[config.mk]
export PLATFORM = asap7
export DESIGN_NAME = pkt_validator
export DESIGN_NICKNAME = d
export VERILOG_FILES = /design/src/rtl/pkt_validator.sv
export SDC_FILE = /design/constraint.sdc
export NUM_CORES = 1
export LEC_CHECK = 0
export ABC_CLOCK_PERIOD_IN_PS = 701
export BUFFER_PORTS_ARGS = -buffer_cell BUFx2_ASAP7_75t_R
export CORE_UTILIZATION = 60
export CORNER = BC
export CTS_CLUSTER_DIAMETER = 10
export DETAILED_ROUTE_END_ITERATION = 8
export PLACE_DENSITY = 0.87
export SLEW_MARGIN = 40
export SYNTH_ARGS = -nofsm -noshare
export SYNTH_HDL_FRONTEND = slang
export SYNTH_SLANG_ARGS = --single-unit
[constraint.sdc]
# times in ps, capacitances in fF
create_clock -name clk -period 701 [get_ports clk]
set_input_delay 175.25 -clock clk [delete_from_list [all_inputs] [get_ports clk]]
set_output_delay 175.25 -clock clk [all_outputs]
set_load 0.5 [all_outputs]
[src/rtl/pkt_validator.sv]
// Store-and-forward packet validator.
// Accepts header + N payload words + XOR checksum word from the packet buffer.
// Drops packets with a bad magic, a bad length or a bad checksum, and counts
// each kind of drop. Forwards good packets (header then payload) tagged with
// a 2-bit class taken from header[17:16].
//
// Handshake: a word moves on any rising edge where valid && ready, on both the
// input side (in_valid/in_ready) and the output side (out_valid/out_ready).
// out_data/out_last/out_class are held while out_valid && !out_ready.
// The FSM state is the internal signal `state` (IDLE/PAYLOAD/CHECK/SEND).
module pkt_validator #(
  parameter int         MAX_LEN = 15,
  parameter logic [7:0] MAGIC   = 8'hA5
) (
  input  logic        clk,
  input  logic        rst_n,
  input  logic [31:0] in_data,
  input  logic        in_valid,
  output logic        in_ready,
  output logic [31:0] out_data,
  output logic        out_valid,
  input  logic        out_ready,
  output logic        out_last,
  output logic [1:0]  out_class,
  output logic [15:0] cnt_ok,
  output logic [7:0]  cnt_err_magic,
  output logic [7:0]  cnt_err_len,
  output logic [7:0]  cnt_err_csum
);

  // Counter width for 0..MAX_LEN and address width for the payload buffer.
  localparam int         IW       = $clog2(MAX_LEN + 1);
  localparam int         AW       = (MAX_LEN > 1) ? $clog2(MAX_LEN) : 1;
  localparam logic [7:0] MAX_LEN8 = 8'(MAX_LEN);

  typedef enum logic [1:0] {
    IDLE    = 2'd0,
    PAYLOAD = 2'd1,
    CHECK   = 2'd2,
    SEND    = 2'd3
  } state_t;

  state_t        state;
  state_t        state_nx;
  logic          alive;      // low during reset and until the first edge after it
  logic [31:0]   hdr;
  logic [31:0]   csum;
  logic [IW-1:0] len;
  logic [IW-1:0] idx;
  logic [IW-1:0] rd;         // 0 = header, k = payload word k-1
  logic [IW-1:0] rd_m1;
  logic [31:0]   mem [0:MAX_LEN-1];

  logic in_fire;
  logic out_fire;
  logic magic_bad;
  logic len_bad;
  logic inc_ok;
  logic inc_magic;
  logic inc_len;
  logic inc_csum;

  // Handshake, header classification and the output word mux.
  always_comb begin
    in_ready  = alive && (state != SEND);
    out_valid = (state == SEND);
    in_fire   = in_valid && in_ready;
    out_fire  = out_valid && out_ready;
    magic_bad = (in_data[31:24] != MAGIC);
    len_bad   = (in_data[15:8] == 8'd0) || (in_data[15:8] > MAX_LEN8);
    rd_m1     = rd - IW'(1);
    out_data  = 32'd0;
    out_last  = 1'b0;
    out_class = 2'd0;
    if (state == SEND) begin
      out_data  = (rd == '0) ? hdr : mem[rd_m1[AW-1:0]];
      out_last  = (rd == len);
      out_class = hdr[17:16];
    end
  end

  // Next-state logic and one-cycle counter increment requests.
  always_comb begin
    state_nx  = state;
    inc_ok    = 1'b0;
    inc_magic = 1'b0;
    inc_len   = 1'b0;
    inc_csum  = 1'b0;
    case (state)
      IDLE: begin
        if (in_fire) begin
          if (magic_bad)    inc_magic = 1'b1;
          else if (len_bad) inc_len   = 1'b1;
          else              state_nx  = PAYLOAD;
        end
      end
      PAYLOAD: begin
        if (in_fire && (idx == len - IW'(1))) state_nx = CHECK;
      end
      CHECK: begin
        if (in_fire) begin
          if (in_data == csum) begin
            state_nx = SEND;
          end else begin
            inc_csum = 1'b1;
            state_nx = IDLE;
          end
        end
      end
      SEND: begin
        if (out_fire && (rd == len)) begin
          inc_ok   = 1'b1;
          state_nx = IDLE;
        end
      end
      default: state_nx = IDLE;
    endcase
  end

  // State register, header/checksum/index datapath and saturating counters.
  always_ff @(posedge clk or negedge rst_n) begin
    if (!rst_n) begin
      state         <= IDLE;
      alive         <= 1'b0;
      hdr           <= 32'd0;
      csum          <= 32'd0;
      len           <= '0;
      idx           <= '0;
      rd            <= '0;
      cnt_ok        <= 16'd0;
      cnt_err_magic <= 8'd0;
      cnt_err_len   <= 8'd0;
      cnt_err_csum  <= 8'd0;
    end else begin
      alive <= 1'b1;
      state <= state_nx;
      case (state)
        IDLE: begin
          if (in_fire && !magic_bad && !len_bad) begin
            hdr  <= in_data;
            len  <= in_data[8 +: IW];
            csum <= in_data;
            idx  <= '0;
          end
        end
        PAYLOAD: begin
          if (in_fire) begin
            csum <= csum ^ in_data;
            idx  <= idx + IW'(1);
          end
        end
        CHECK: begin
          if (in_fire) rd <= '0;
        end
        SEND: begin
          if (out_fire) rd <= rd + IW'(1);
        end
        default: ;
      endcase
      if (inc_ok    && (cnt_ok        != '1)) cnt_ok        <= cnt_ok + 16'd1;
      if (inc_magic && (cnt_err_magic != '1)) cnt_err_magic <= cnt_err_magic + 8'd1;
      if (inc_len   && (cnt_err_len   != '1)) cnt_err_len   <= cnt_err_len + 8'd1;
      if (inc_csum  && (cnt_err_csum  != '1)) cnt_err_csum  <= cnt_err_csum + 8'd1;
    end
  end

  // Payload buffer; contents are don't-care until written, so no reset.
  always_ff @(posedge clk) begin
    if ((state == PAYLOAD) && in_fire) mem[idx[AW-1:0]] <= in_data;
  end

endmodule

---- Word level (Yosys, flattened, before mapping) ----
Memory sizes are Yosys's and may differ from the RTL's.
Cells that the tools add are included.
W data, S select, Z words.
storage, ports and cells
  RAM bits ................................ 480
  input port bits ......................... 36
  word-level logic and storage cells ...... 102
  memories ................................ 1
  output and inout bits ................... 77
  register bits ........................... 119
memory list
  name  words  bits a word  rd ports  clocked after Yosys merged registers in  write ports  RTL line  text
  mem   15     32           1         0                                        1            52        logic [31:0] mem [0:MAX_LEN-1];
cells by class
  reduce and logical (&&, ||, !) cells .... 24
  bitwise logic cells ..................... 1
  multiplexer cells ....................... 35
  magnitude comparators ................... 1
  add/sub/neg operators ................... 8
  equality and inequality tests ........... 21
operators with widths
  cell                     count
  $mux W32                 4
  $pmux W32 S2             1
  $eq A32 B32 Y1           1
  $ne A8 B8 Y1 const B     4
  $xor A32 B32 Y32         1
  $add A8 B1 Y8 const B    3
  $add A16 B1 Y16 const B  1
  $mux W2                  8
  $mux W4                  4
  $ne A16 B16 Y1 const B   1
  $ne A2 B2 Y1 const B     8
  $pmux W4 S2              2
  $mux W1                  15
  $logic_and A1 B1 Y1      12
  $add A4 B1 Y4 const B    2
  $eq A4 B4 Y1             2
  $gt A8 B4 Y1 const B     1
  $logic_not A8 Y1         1
  $pmux W2 S4              1
  $sub A4 B1 Y4 const B    2
  $reduce_and A3 Y1        2
  $reduce_and A6 Y1        1
  $eq A2 B2 Y1 const B     2
  $logic_not A4 Y1         1
  other kinds (7)          10

---- Depth between registers and ports, before layout ----
Gate-level depths: netlist of run 1.
  depth in word-level cells ............... 7
  gate-level depth with buffers ........... 9
  depth with buffers taken out ............ 7

---- Least setup slack after synthesis of run 1 ----
No wires, ideal clock.
  path type ............................... reg-to-output
  start ................................... register rd[0]
  end ..................................... output port out_data[4]
  slack ................................... 299.3 ps
  data arrival time ....................... 226.4 ps
  cell stages (with the launch flop) ...... 9
  data required time ...................... 525.8 ps
  path buffers ............................ 3
  path through ............................ DFFASRHQNx1 BUFx3 INVx1 BUFx2 BUFx2 OA211x2 AO21x1 AO222x2 OA211x2
on the way
  cells in the longest elaborated chain, start to end .. 4
  elaborated cells on any way between the ends .. 5
  classes of those cells .................. add/sub (1); mux (2); reduce/logical (1); memory (1)
RTL lines
  item                    RTL line  text
  start, declared         50        logic [IW-1:0] rd;
  start signal, assigned  156       if (out_fire) rd <= rd + IW'(1);
  $sub A4 B1 Y4           71        rd_m1 = rd - IW'(1);
  $mem_v2 Z15 W32         --
  $mux W32 (*)            76        out_data = (rd == '0) ? hdr : mem[rd_m1[AW-1:0]];
  $mux W32 (*)            75        if (state == SEND) begin
  end, declared           20        output logic [31:0] out_data,
Mark *: on every way between the ends. The rest lies on a longest branch, timed or not.

---- Final worst setup path of run 1 ----
  start ................................... register rd[0]
  end ..................................... output port out_data[2]
The elaborated chain is that of the path after synthesis.

==> results_dict.tcl, run 1 <==
set metrics [dict create \
    tns_ps 0 \
    slew_headroom 0.396 \
    m4WireLength_um 1460 \
    netlist_instances 3101 \
    clock_latency_ps 81 \
    synth_common_cells "685 x AO21x1, 557 x NOR2x1, 480 x DFFHQNx1" \
    rows 97 \
    worst_slew_pin_slew_ps 193 \
    yosysMostFrequentCell "AO21x1" \
    cts.sinks 595 \
    hp-class "flop to flop" \
    grt_pass1_wl_um 14100 \
    rsz0062_at_grt "false" \
    min_period_over_period 0.907 \
    avgViaCountPerCell 8.47 \
    diodes 0 \
    ys_seq_area_frac 0.443 \
    die-area_um2 800 \
    power_density_nw_per_um2 9840 \
    cts_setup_buffers 0 \
    grt_overflow 0 \
    rrSetupSlack_ps 316 \
    fp.dieW_um 28.3 \
    yosys.area.top_type_share 0.338 \
    ir_drop_uv 3550 \
    ff_latch_area_um2 184 \
    holdWs_ps 38.6 \
    grt_max_degree 136 \
    num_vias 28547 \
    nets 3141 \
    totalWireLength_um 9330 \
    multi_input_area_um2 203 \
    drive_gt1_frac 0.202 \
    synth_warnings 1 \
    cts_root_buffer "BUFx8" \
    cts_tree "done" \
    antenna_left 0 \
    cts_buffer_depth 3 \
    ys_ff_latch 595 \
    syn_area_um2 414 \
    arrival_ps 460 \
    async_flop_share 0.193 \
    wl_m2_um 3000 \
    port_buffers 112 \
    r2r-end "cnt_ok[14]" \
    start_util 0.603 \
    numCtsBuffers 29 \
    fp.dieH_um 28.3 \
    synth_largest_area_cell "DFFHQNx1" \
    setup_violations 0 \
    drc_errors 0 \
    htree_levels 1 \
    hold_viol 0 \
    crit_fanout 21 \
    cp-startpoint "rd[0]" \
    cts_hold_buf 0 \
    n_fill_cell 3042 \
    critPathCapture "out_data[2]" \
    synth_ff_type "DFFHQNx1" \
    clk_pin_slew_ps 18 \
    postSynthAreaPerCell_um2 0.134 \
    grt_pass1_vias 25648 \
    grt_usage 0.136 \
    wl_per_cell_um 2.77 \
    drv_cap 0 \
    core-area_um2 687 \
    timing.rr.start "rd[0]" \
    finClkSkew_ps 10.3 \
    max_freq_mhz 1570 \
    fin_crit_ps 635 \
    pin_count 113 \
    post_cts_resized 0 \
    worstSetupPathType "flop to output port" \
    dr_wl_m3_um 4650 \
    area_delta_synth_final_pct 4.31 \
    firstDrtPassIters 5 \
    status "completed" \
    startpoint_type "flop" \
    drv_slew 0 \
    end_kind "output port" \
    place_congestion 0.594 \
    synth_cell_types 43 \
    reg2reg_depth 7 \
    p_leak_uw 0.276 \
    required_ps 526 \
    synth.area.top_cells "DFFHQNx1 34%, AO21x1 14%, NOR2x1 12%, DFFASRHQNx1 11%, BUFx2 4.9%" \
    drt_iter0_drc 932 \
    hpwl_um 5910 \
]
==> how the worst min path moves through the flow <==
| stage | endpoint | slack (ps) | cells after the start | start |
|---|---|---|---|---|
| floorplan | hdr[24] | 36 | 1 | hdr[24] |
| global placement | hdr[24] | 38 | 1 | hdr[24] |
| detailed placement | hdr[24] | 38 | 1 | hdr[24] |
| CTS | hdr[24] | 38 | 1 | hdr[24] |
| global route | hdr[24] | 40 | 1 | hdr[24] |
| finish | hdr[24] | 39 | 1 | hdr[24] |
==> kinds of logic after synthesis <==
| group | after synthesis | share of synthesized area |
|---|---|---|
| xor+xnor | 96 | 0.0372 |
| compound gates | 990 | 0.243 |
| simple gates | 970 | 0.208 |
| buf+inv | 449 | 0.0692 |
| other cells | 1 | 0.000106 |
| flops | 595 | 0.443 |
==> metrics by stage <==
stage | utilization | instance area [um^2] | setup WS (ps) | instances | power [uW]
global placement | 0.607 | 417 | 158 | 3306 | 3350
floorplan | - | 419 | 299 | 3216 | 3270
global route | 0.629 | 432 | 57.7 | 3370 | 4340
CTS | 0.627 | 431 | 72.2 | 3366 | 4230
finish | 0.629 | 432 | 65.5 | 3370 | 4250
detailed placement | 0.610 | 419 | 157 | 3313 | 3380
==> sequential cells by signal (all words and copies together), names as in the netlist <==
| name | cells |
|---|---|
| csum | 32 |
| state | 2 |
| hdr | 32 |
| cnt_err_csum | 8 |
| mem | 480 |
| rd | 4 |
| alive | 1 |
| cnt_err_magic | 8 |
| cnt_ok | 16 |
| idx | 4 |
| cnt_err_len | 8 |
==> final cells by class <==
class / count / share of cell area
Sequential cell: 595 / 0.425
Clock buffer: 42 / 0.0248
Inverter: 153 / 0.0156
Clock inverter: 11 / 0.00277
Tie cell: 116 / 0.0117
Tap cell: 243 / 0.0164
Multi-Input combinational cell: 2056 / 0.468
Timing Repair Buffer: 154 / 0.0355
==> power breakdown <==
group | total [uW] | switching, uW | internal (uW)
logic | 1170 | 456 | 717
registers | 2190 | 292 | 1900
clock network | 891 | 453 | 438
==> cell usage in the layout, fill, tap and decap left out, drive strengths merged, types with 3 or more instances in the layout <==
| master | n |
|---|---|
| NAND2 | 127 |
| AOI221 | 8 |
| OA22 | 27 |
| AND2 | 131 |
| AO221 | 17 |
| NOR2 | 557 |
| XOR2 | 37 |
| AOI22 | 7 |
| OAI22 | 16 |
| BUF | 196 |
| AND5 | 6 |
| AND4 | 20 |
| OR3 | 54 |
| INV | 163 |
| DFFASRHQN | 115 |
| DFFHQN | 480 |
| AO21 | 685 |
| OA222 | 31 |
| AO32 | 17 |
| OA211 | 84 |
| OAI21 | 27 |
| OR2 | 13 |
| AO22 | 3 |
| OA21 | 23 |
| AO222 | 3 |
| AOI21 | 31 |
| AOI211 | 8 |
| OR5 | 10 |
| TIEHI | 116 |
| OR4 | 18 |
| XNOR2 | 59 |
| AND3 | 32 |
==> critical path: stages, from the launching register on <==
cell         delay (ps)
DFFASRHQNx1          94
NAND2x1             106
AND2x2               56
OA222x2              35
INVx1                 6
AO222x2              29
OA211x2              26
BUFx2                15
==> per-layer routing <==
| metal | part of all wire | vias up | GRT usage |
|---|---|---|---|
| M7 | 0 | - | 0 |
| M6 | 0.00075 | 0 | 0 |
| M5 | 0.023 | 7 | 0.0217 |
| M4 | 0.16 | 189 | 0.0303 |
| M3 | 0.50 | 2641 | 0.289 |
| M2 | 0.32 | 15411 | 0.320 |
| M1 | - | 10299 | - |
Note: power is estimated with default switching activity, not from simulation.
==> inputs of run 2 (changes only) <==
--- a/config.mk
+++ b/config.mk
@@ -5,13 +5,14 @@
 export SDC_FILE = /design/constraint.sdc
 export NUM_CORES = 1
 export LEC_CHECK = 0
-export ABC_CLOCK_PERIOD_IN_PS = 701
+export ABC_AREA = 1
+export ABC_CLOCK_PERIOD_IN_PS = 560
 export BUFFER_PORTS_ARGS = -buffer_cell BUFx2_ASAP7_75t_R
-export CORE_UTILIZATION = 60
+export CORE_UTILIZATION = 56
 export CORNER = BC
 export CTS_CLUSTER_DIAMETER = 10
 export DETAILED_ROUTE_END_ITERATION = 8
-export PLACE_DENSITY = 0.87
+export PLACE_DENSITY = 0.85
 export SLEW_MARGIN = 40
 export SYNTH_ARGS = -nofsm -noshare
 export SYNTH_HDL_FRONTEND = slang
==> constraint.sdc (replaced) <==
# times in ps, capacitances in fF
create_clock -name clk -period 560 [get_ports clk]
set_input_delay 140 -clock clk [delete_from_list [all_inputs] [get_ports clk]]
set_output_delay 140 -clock clk [all_outputs]
set_load 0.5 [all_outputs]
==> results_dict.tcl, run 2 <==
set metrics [dict create \
    wl_per_cell_um 2.74 \
    place_congestion 0.578 \
    drt_iter0_drc 547 \
    grt_pass1_vias 25191 \
    synth_ff_type "DFFHQNx1" \
    ys_ff_latch 595 \
    multi_input_area_um2 218 \
    place_ws_ps 78.7 \
    synth_common_cells "517 x NAND2x1, 480 x DFFHQNx1, 421 x OA21x2" \
    start_util 0.565 \
    htree_levels 1 \
    synth.area.top_cells "DFFHQNx1 32%, NAND2x1 10%, DFFASRHQNx1 10%, OA21x2 10%, NOR2x1 6.6%" \
    clkPwrFrac 0.181 \
    worst_slew_pin_slew_ps 193 \
    netlist_instances 3148 \
    ff_latch_area_um2 184 \
    postSynthAreaPerCell_um2 0.137 \
    port_buffers 112 \
    avgViaCountPerCell 8.23 \
    setup_violations 0 \
    yosysMostFrequentCell "NAND2x1" \
    num_vias 28577 \
    hold_viol 0 \
    crit_top_cell "AOI21x1" \
    p_int_uw 4130 \
    die-area_um2 884 \
    seqPwrFrac 0.382 \
    drive_gt1_frac 0.256 \
    min_period_over_period 0.973 \
    n_fill_cell 3660 \
    drc_errors 0 \
    totalWireLength_um 9520 \
    status "completed" \
    synth_warnings 1 \
    cts_buffer_depth 3 \
    arrival_ps 405 \
    clk_pin_slew_ps 15 \
    crit_path_cell_trace "INVx1, NOR2x1, AND2x2, NOR2x1, INVx1, AOI21x1, AOI21x1, AOI21x1, BUFx2" \
    required_ps 420 \
    power_density_nw_per_um2 14500 \
    nets 3232 \
    clock_latency_ps 78 \
    worstSetupPathType "flop to output port" \
    p_leak_uw 0.287 \
    cts.sinks 595 \
    finClkSkew_ps 9.01 \
    mostFrequentLayoutCells "516 x NAND2x1, 480 x DFFHQNx1, 421 x OA21x2" \
    crit_path_max_incr_delay_ps 57 \
    antenna_left 0 \
    postLayoutSetupSlackWorst_ps 15.3 \
    ys_seq_area_frac 0.426 \
    rows 102 \
    drv_slew 0 \
    ir_drop_uv 7290 \
    cts_hold_buf 0 \
    fin_crit_ps 545 \
    rsz0062_at_grt "false" \
    async_flop_share 0.193 \
    syn_area_um2 431 \
    numCtsBuffers 29 \
    cts_root_buffer "BUFx8" \
    firstDrtPassIters 4 \
    final_common_cell "NAND2x1" \
    area_delta_synth_final_pct 4.44 \
    grt_max_degree 72 \
    fp.dieH_um 29.7 \
    yosys.area.top_type_share 0.325 \
    crit_fanout 25 \
    hpwl_um 5760 \
    end_kind "output port" \
    power_frac_comb 0.437 \
    max_freq_mhz 1840 \
    synth_cell_types 41 \
    pin_count 113 \
    grt_pass1_wl_um 14300 \
    cts_tree "done" \
    drv_cap 0 \
    startpoint_type "flop" \
    holdWs_ps 37.0 \
    grt_usage 0.126 \
    hp-class "flop to flop" \
    fp.dieW_um 29.7 \
    switching_share 0.367 \
    slew_headroom 0.398 \
    diodes 0 \
    grt_overflow 0 \
    synth_largest_area_cell "DFFHQNx1" \
    largest_reg_flops 480 \
    switchingPower_uw 2400 \
    cp_slowest_cell "AND2x2" \
    tns_ps 0 \
    core-area_um2 763 \
]
-- run 2: final timing paths --
path                               start        endpoint  slack [ps]  cells past startpoint
worst max register to register  state[0]      mem[1][20]         202                      7
max in group asynchronous          rst_n  cnt_err_len[4]         428                      2
worst min-delay path             hdr[29]         hdr[29]          37                      1
worst max-delay path               rd[2]    out_data[15]          15                      9
min in group asynchronous          rst_n        csum[10]          64                      1
worst min register to register   hdr[29]         hdr[29]          37                      1
-- run 2: cells by family (layout without fill, tap and decap cells) --
logic type	Yosys count	count (layout)	share of synthesized area
flip-flops	595	595	0.426
AO/OA/AOI/OAI	1064	1064	0.270
other	1	116	0.000102
buffers and inverters	447	402	0.0674
AND/OR/NAND/NOR	942	942	0.198
XOR/XNOR	99	99	0.0378
-- run 2: final cells by class --
class,count,share of cell area
timing repair buffer,168,0.0327
multi-input combinational,2105,0.485
clock buffer,43,0.0264
clock inverter,10,0.00178
tie,116,0.0113
tap,256,0.0166
sequential,595,0.408
inverter,181,0.0181
-- run 2: worst max-delay path, delay by kind of cell (launching register included) --
family	cells	cell delay, ps
flops	1	44
compound gates	3	52
simple gates	3	109
buf+inv	3	105
-- run 2: power by group through the flow --
stage / sequential (uW) / clock, uW / combinational [uW]
4_1_cts: 2500 / 1170 / 2810
2_1_floorplan: 2520 / 0 / 2490
3_3_place_gp: 2550 / 0 / 2780
3_5_place_dp: 2560 / 0 / 2800
6_report: 2490 / 1180 / 2850
5_1_grt: 2510 / 1220 / 2950
-- run 2: stage by stage --
stage	instance area, um^2	utilization	total power [uW]	cells
floorplan	436	-	5010	3263
global placement	436	0.572	5330	3416
detailed placement	436	0.572	5360	3416
CTS	449	0.588	6490	3469
global route	450	0.590	6680	3474
finish	450	0.590	6530	3474
-- run 2: layer usage --
layer / wire [um] / GRT usage / share of wire / up-vias
M7: 0 / 0 / 0 / -
M6: 0 / 0 / 0 / 0
M5: 140 / 0.0141 / 0.015 / 0
M4: 1380 / 0.0260 / 0.15 / 142
M3: 4750 / 0.267 / 0.50 / 2184
M2: 3250 / 0.307 / 0.34 / 15968
M1: - / - / - / 10283
-- run 2: timing repair --
item,4_1_cts,5_1_grt
setup buffers,0,3
cloned,0,0
pin swaps,0,0
endpoints found under the setup margin,1,14
resized for setup,2,1
==> inputs of run 3 (changes only) <==
--- a/config.mk
+++ b/config.mk
@@ -6,7 +6,7 @@
 export NUM_CORES = 1
 export LEC_CHECK = 0
 export ABC_AREA = 1
-export ABC_CLOCK_PERIOD_IN_PS = 560
+export ABC_CLOCK_PERIOD_IN_PS = 450
 export BUFFER_PORTS_ARGS = -buffer_cell BUFx2_ASAP7_75t_R
 export CORE_UTILIZATION = 56
 export CORNER = BC
==> constraint.sdc (replaced) <==
# times in ps, capacitances in fF
create_clock -name clk -period 450 [get_ports clk]
set_input_delay 112.5 -clock clk [delete_from_list [all_inputs] [get_ports clk]]
set_output_delay 112.5 -clock clk [all_outputs]
set_load 10 [all_outputs]
==> results_dict.tcl, run 3 (synthesized netlist as in run 2, its figures left out) <==
set metrics [dict create \
    drv_cap 0 \
    power_density_nw_per_um2 18200 \
    diodes 0 \
    setup_violations 0 \
    holdWs_ps 36.7 \
    area_delta_synth_final_pct 5.16 \
    firstDrtPassIters 4 \
    ir_drop_uv 13900 \
    num_vias 28541 \
    drt_iter0_drc 482 \
    hp-start "cnt_err_csum[7]" \
    grt_overflow 0 \
    seqPwrFrac 0.375 \
    min_to "cnt_err_csum[7]" \
    cts.sinks 595 \
    hp-class "flop to flop" \
    max_freq_mhz 2240 \
    avgViaCountPerCell 8.15 \
    switchingPower_uw 3160 \
    grt_pass1_wl_um 14200 \
    p_leak_uw 0.293 \
    drv_slew 0 \
    power_frac_comb 0.453 \
    finClkSkew_ps 11.2 \
    hold_depth 1 \
    final_cells 3504 \
    crit_path_max_incr_delay_ps 44 \
    wl_per_cell_um 2.69 \
    arrival_ps 333 \
    drive_gt1_frac 0.264 \
    reg2reg_depth 8 \
    fin_crit_ps 446 \
    r2r-end "mem[2][15]" \
    place_congestion 0.578 \
    status "completed" \
    fp.dieW_um 29.7 \
    mostFrequentLayoutCells "516 x NAND2x1, 480 x DFFHQNx1, 421 x OA21x2" \
    clock_latency_ps 80 \
    p_int_uw 5100 \
    crit_path_cell_trace "BUFx3, BUFx6f, INVx4, BUFx3, AO22x1, NOR2x1, OAI21x1, NAND2x1, AOI21x1, NOR2x1, BUFx2" \
    cts_root_buffer "BUFx8" \
    worst_slew_pin_slew_ps 186 \
    slew_headroom 0.420 \
    total_power_uw 8260 \
    grt_pass1_vias 25402 \
    dp_cells 3443 \
    totalWireLength_um 9420 \
    multi_input_area_um2 218 \
    die-area_um2 884 \
    post-route-util 0.594 \
    ff_latch_area_um2 184 \
    rrSetupSlack_ps 130 \
    final_common_cell "NAND2x1" \
    n_fill_cell 3810 \
    pin_count 113 \
    min_period_over_period 0.990 \
    switching_share 0.383 \
    cts_buffer_depth 3 \
    htree_levels 1 \
    start_util 0.565 \
    numCtsBuffers 29 \
    rows 102 \
    core-area_um2 763 \
    grt_usage 0.125 \
    startpoint_type "flop" \
    crit_fanout 27 \
    hold_viol 0 \
    fp.dieH_um 29.7 \
    largest_reg_flops 480 \
    timing.rr.start "state[0]" \
    grt_max_degree 72 \
    port_buffers 112 \
    antenna_left 0 \
    drc_errors 0 \
    clk_pin_slew_ps 17 \
    required_ps 338 \
    end_kind "output port" \
    cts_tree "done" \
    clkPwrFrac 0.171 \
    hpwl_um 5990 \
    worstSetupPathType "flop to output port" \
    nets 3262 \
    tns_ps 0 \
    cp_slowest_cell "DFFASRHQNx1" \
]
==> run 3: changes by cell type in the layout (fill, tap and decap cells not counted), sizes merged <==
| cell | before | now |
|---|---|---|
| BUF | 211 | 241 |
==> run 3: power groups by stage <==
stage	Combinational (uW)	Clock [uW]	Sequential (uW)
after floorplan	3280	0	3130
after global placement	3650	0	3180
after detailed placement	3680	0	3180
after CTS	3710	1410	3100
after global routing	3880	1460	3120
final	3750	1410	3100
==> run 3: how the worst max path moves through the flow <==
stage	start	depth (start not counted)	to	slack [ps]
floorplan	rd[1]	9	out_data[22]	108
global placement	rd[1]	9	out_data[21]	36
detailed placement	rd[1]	9	out_data[21]	32
CTS	rd[1]	10	out_data[18]	1
global route	rd[0]	11	out_data[1]	-3
finish	rd[0]	11	out_data[13]	4
==> run 3: timing repair <==
action	CTS	global route
setup buffers	6	2
gates resized for setup	16	22
endpoints found under the setup margin	32	31
pin swaps	1	2
hold buffers	0	0
==> run 3: cell type report <==
type | instances | area share
multi-input cells | 2105 | 0.482
flip-flops and latches | 595 | 0.405
repair buffers | 198 | 0.0404
clock buffers | 43 | 0.0244
inverters | 181 | 0.0182
well taps | 256 | 0.0165
tie cells | 116 | 0.0112
clock inverters | 10 | 0.00209
==> run 3: worst max-delay path: cells and delay by family, from the launching register on <==
family	cells	cell delay (ps)
flops	1	44
simple gates	3	36
compound gates	3	49
buf+inv	5	114
==> run 3: routing by layer <==
| layer | wire length [um] | GRT usage | vias to the layer above | share of wire |
|---|---|---|---|---|
| M7 | 0 | 0 | - | 0 |
| M6 | 1 | 0 | 0 | 0.00011 |
| M5 | 129 | 0.0127 | 2 | 0.014 |
| M4 | 1370 | 0.0261 | 142 | 0.14 |
| M3 | 4650 | 0.260 | 2023 | 0.49 |
| M2 | 3270 | 0.308 | 16037 | 0.35 |
| M1 | - | - | 10337 | - |
==> run 3: metrics by stage <==
stage / setup WS, ps / instance area (um^2)
after floorplan: 108 / 436
after global placement: 35.9 / 440
after detailed placement: 31.9 / 440
after CTS: 1.20 / 452
after global routing: -2.76 / 453
final: 4.49 / 453
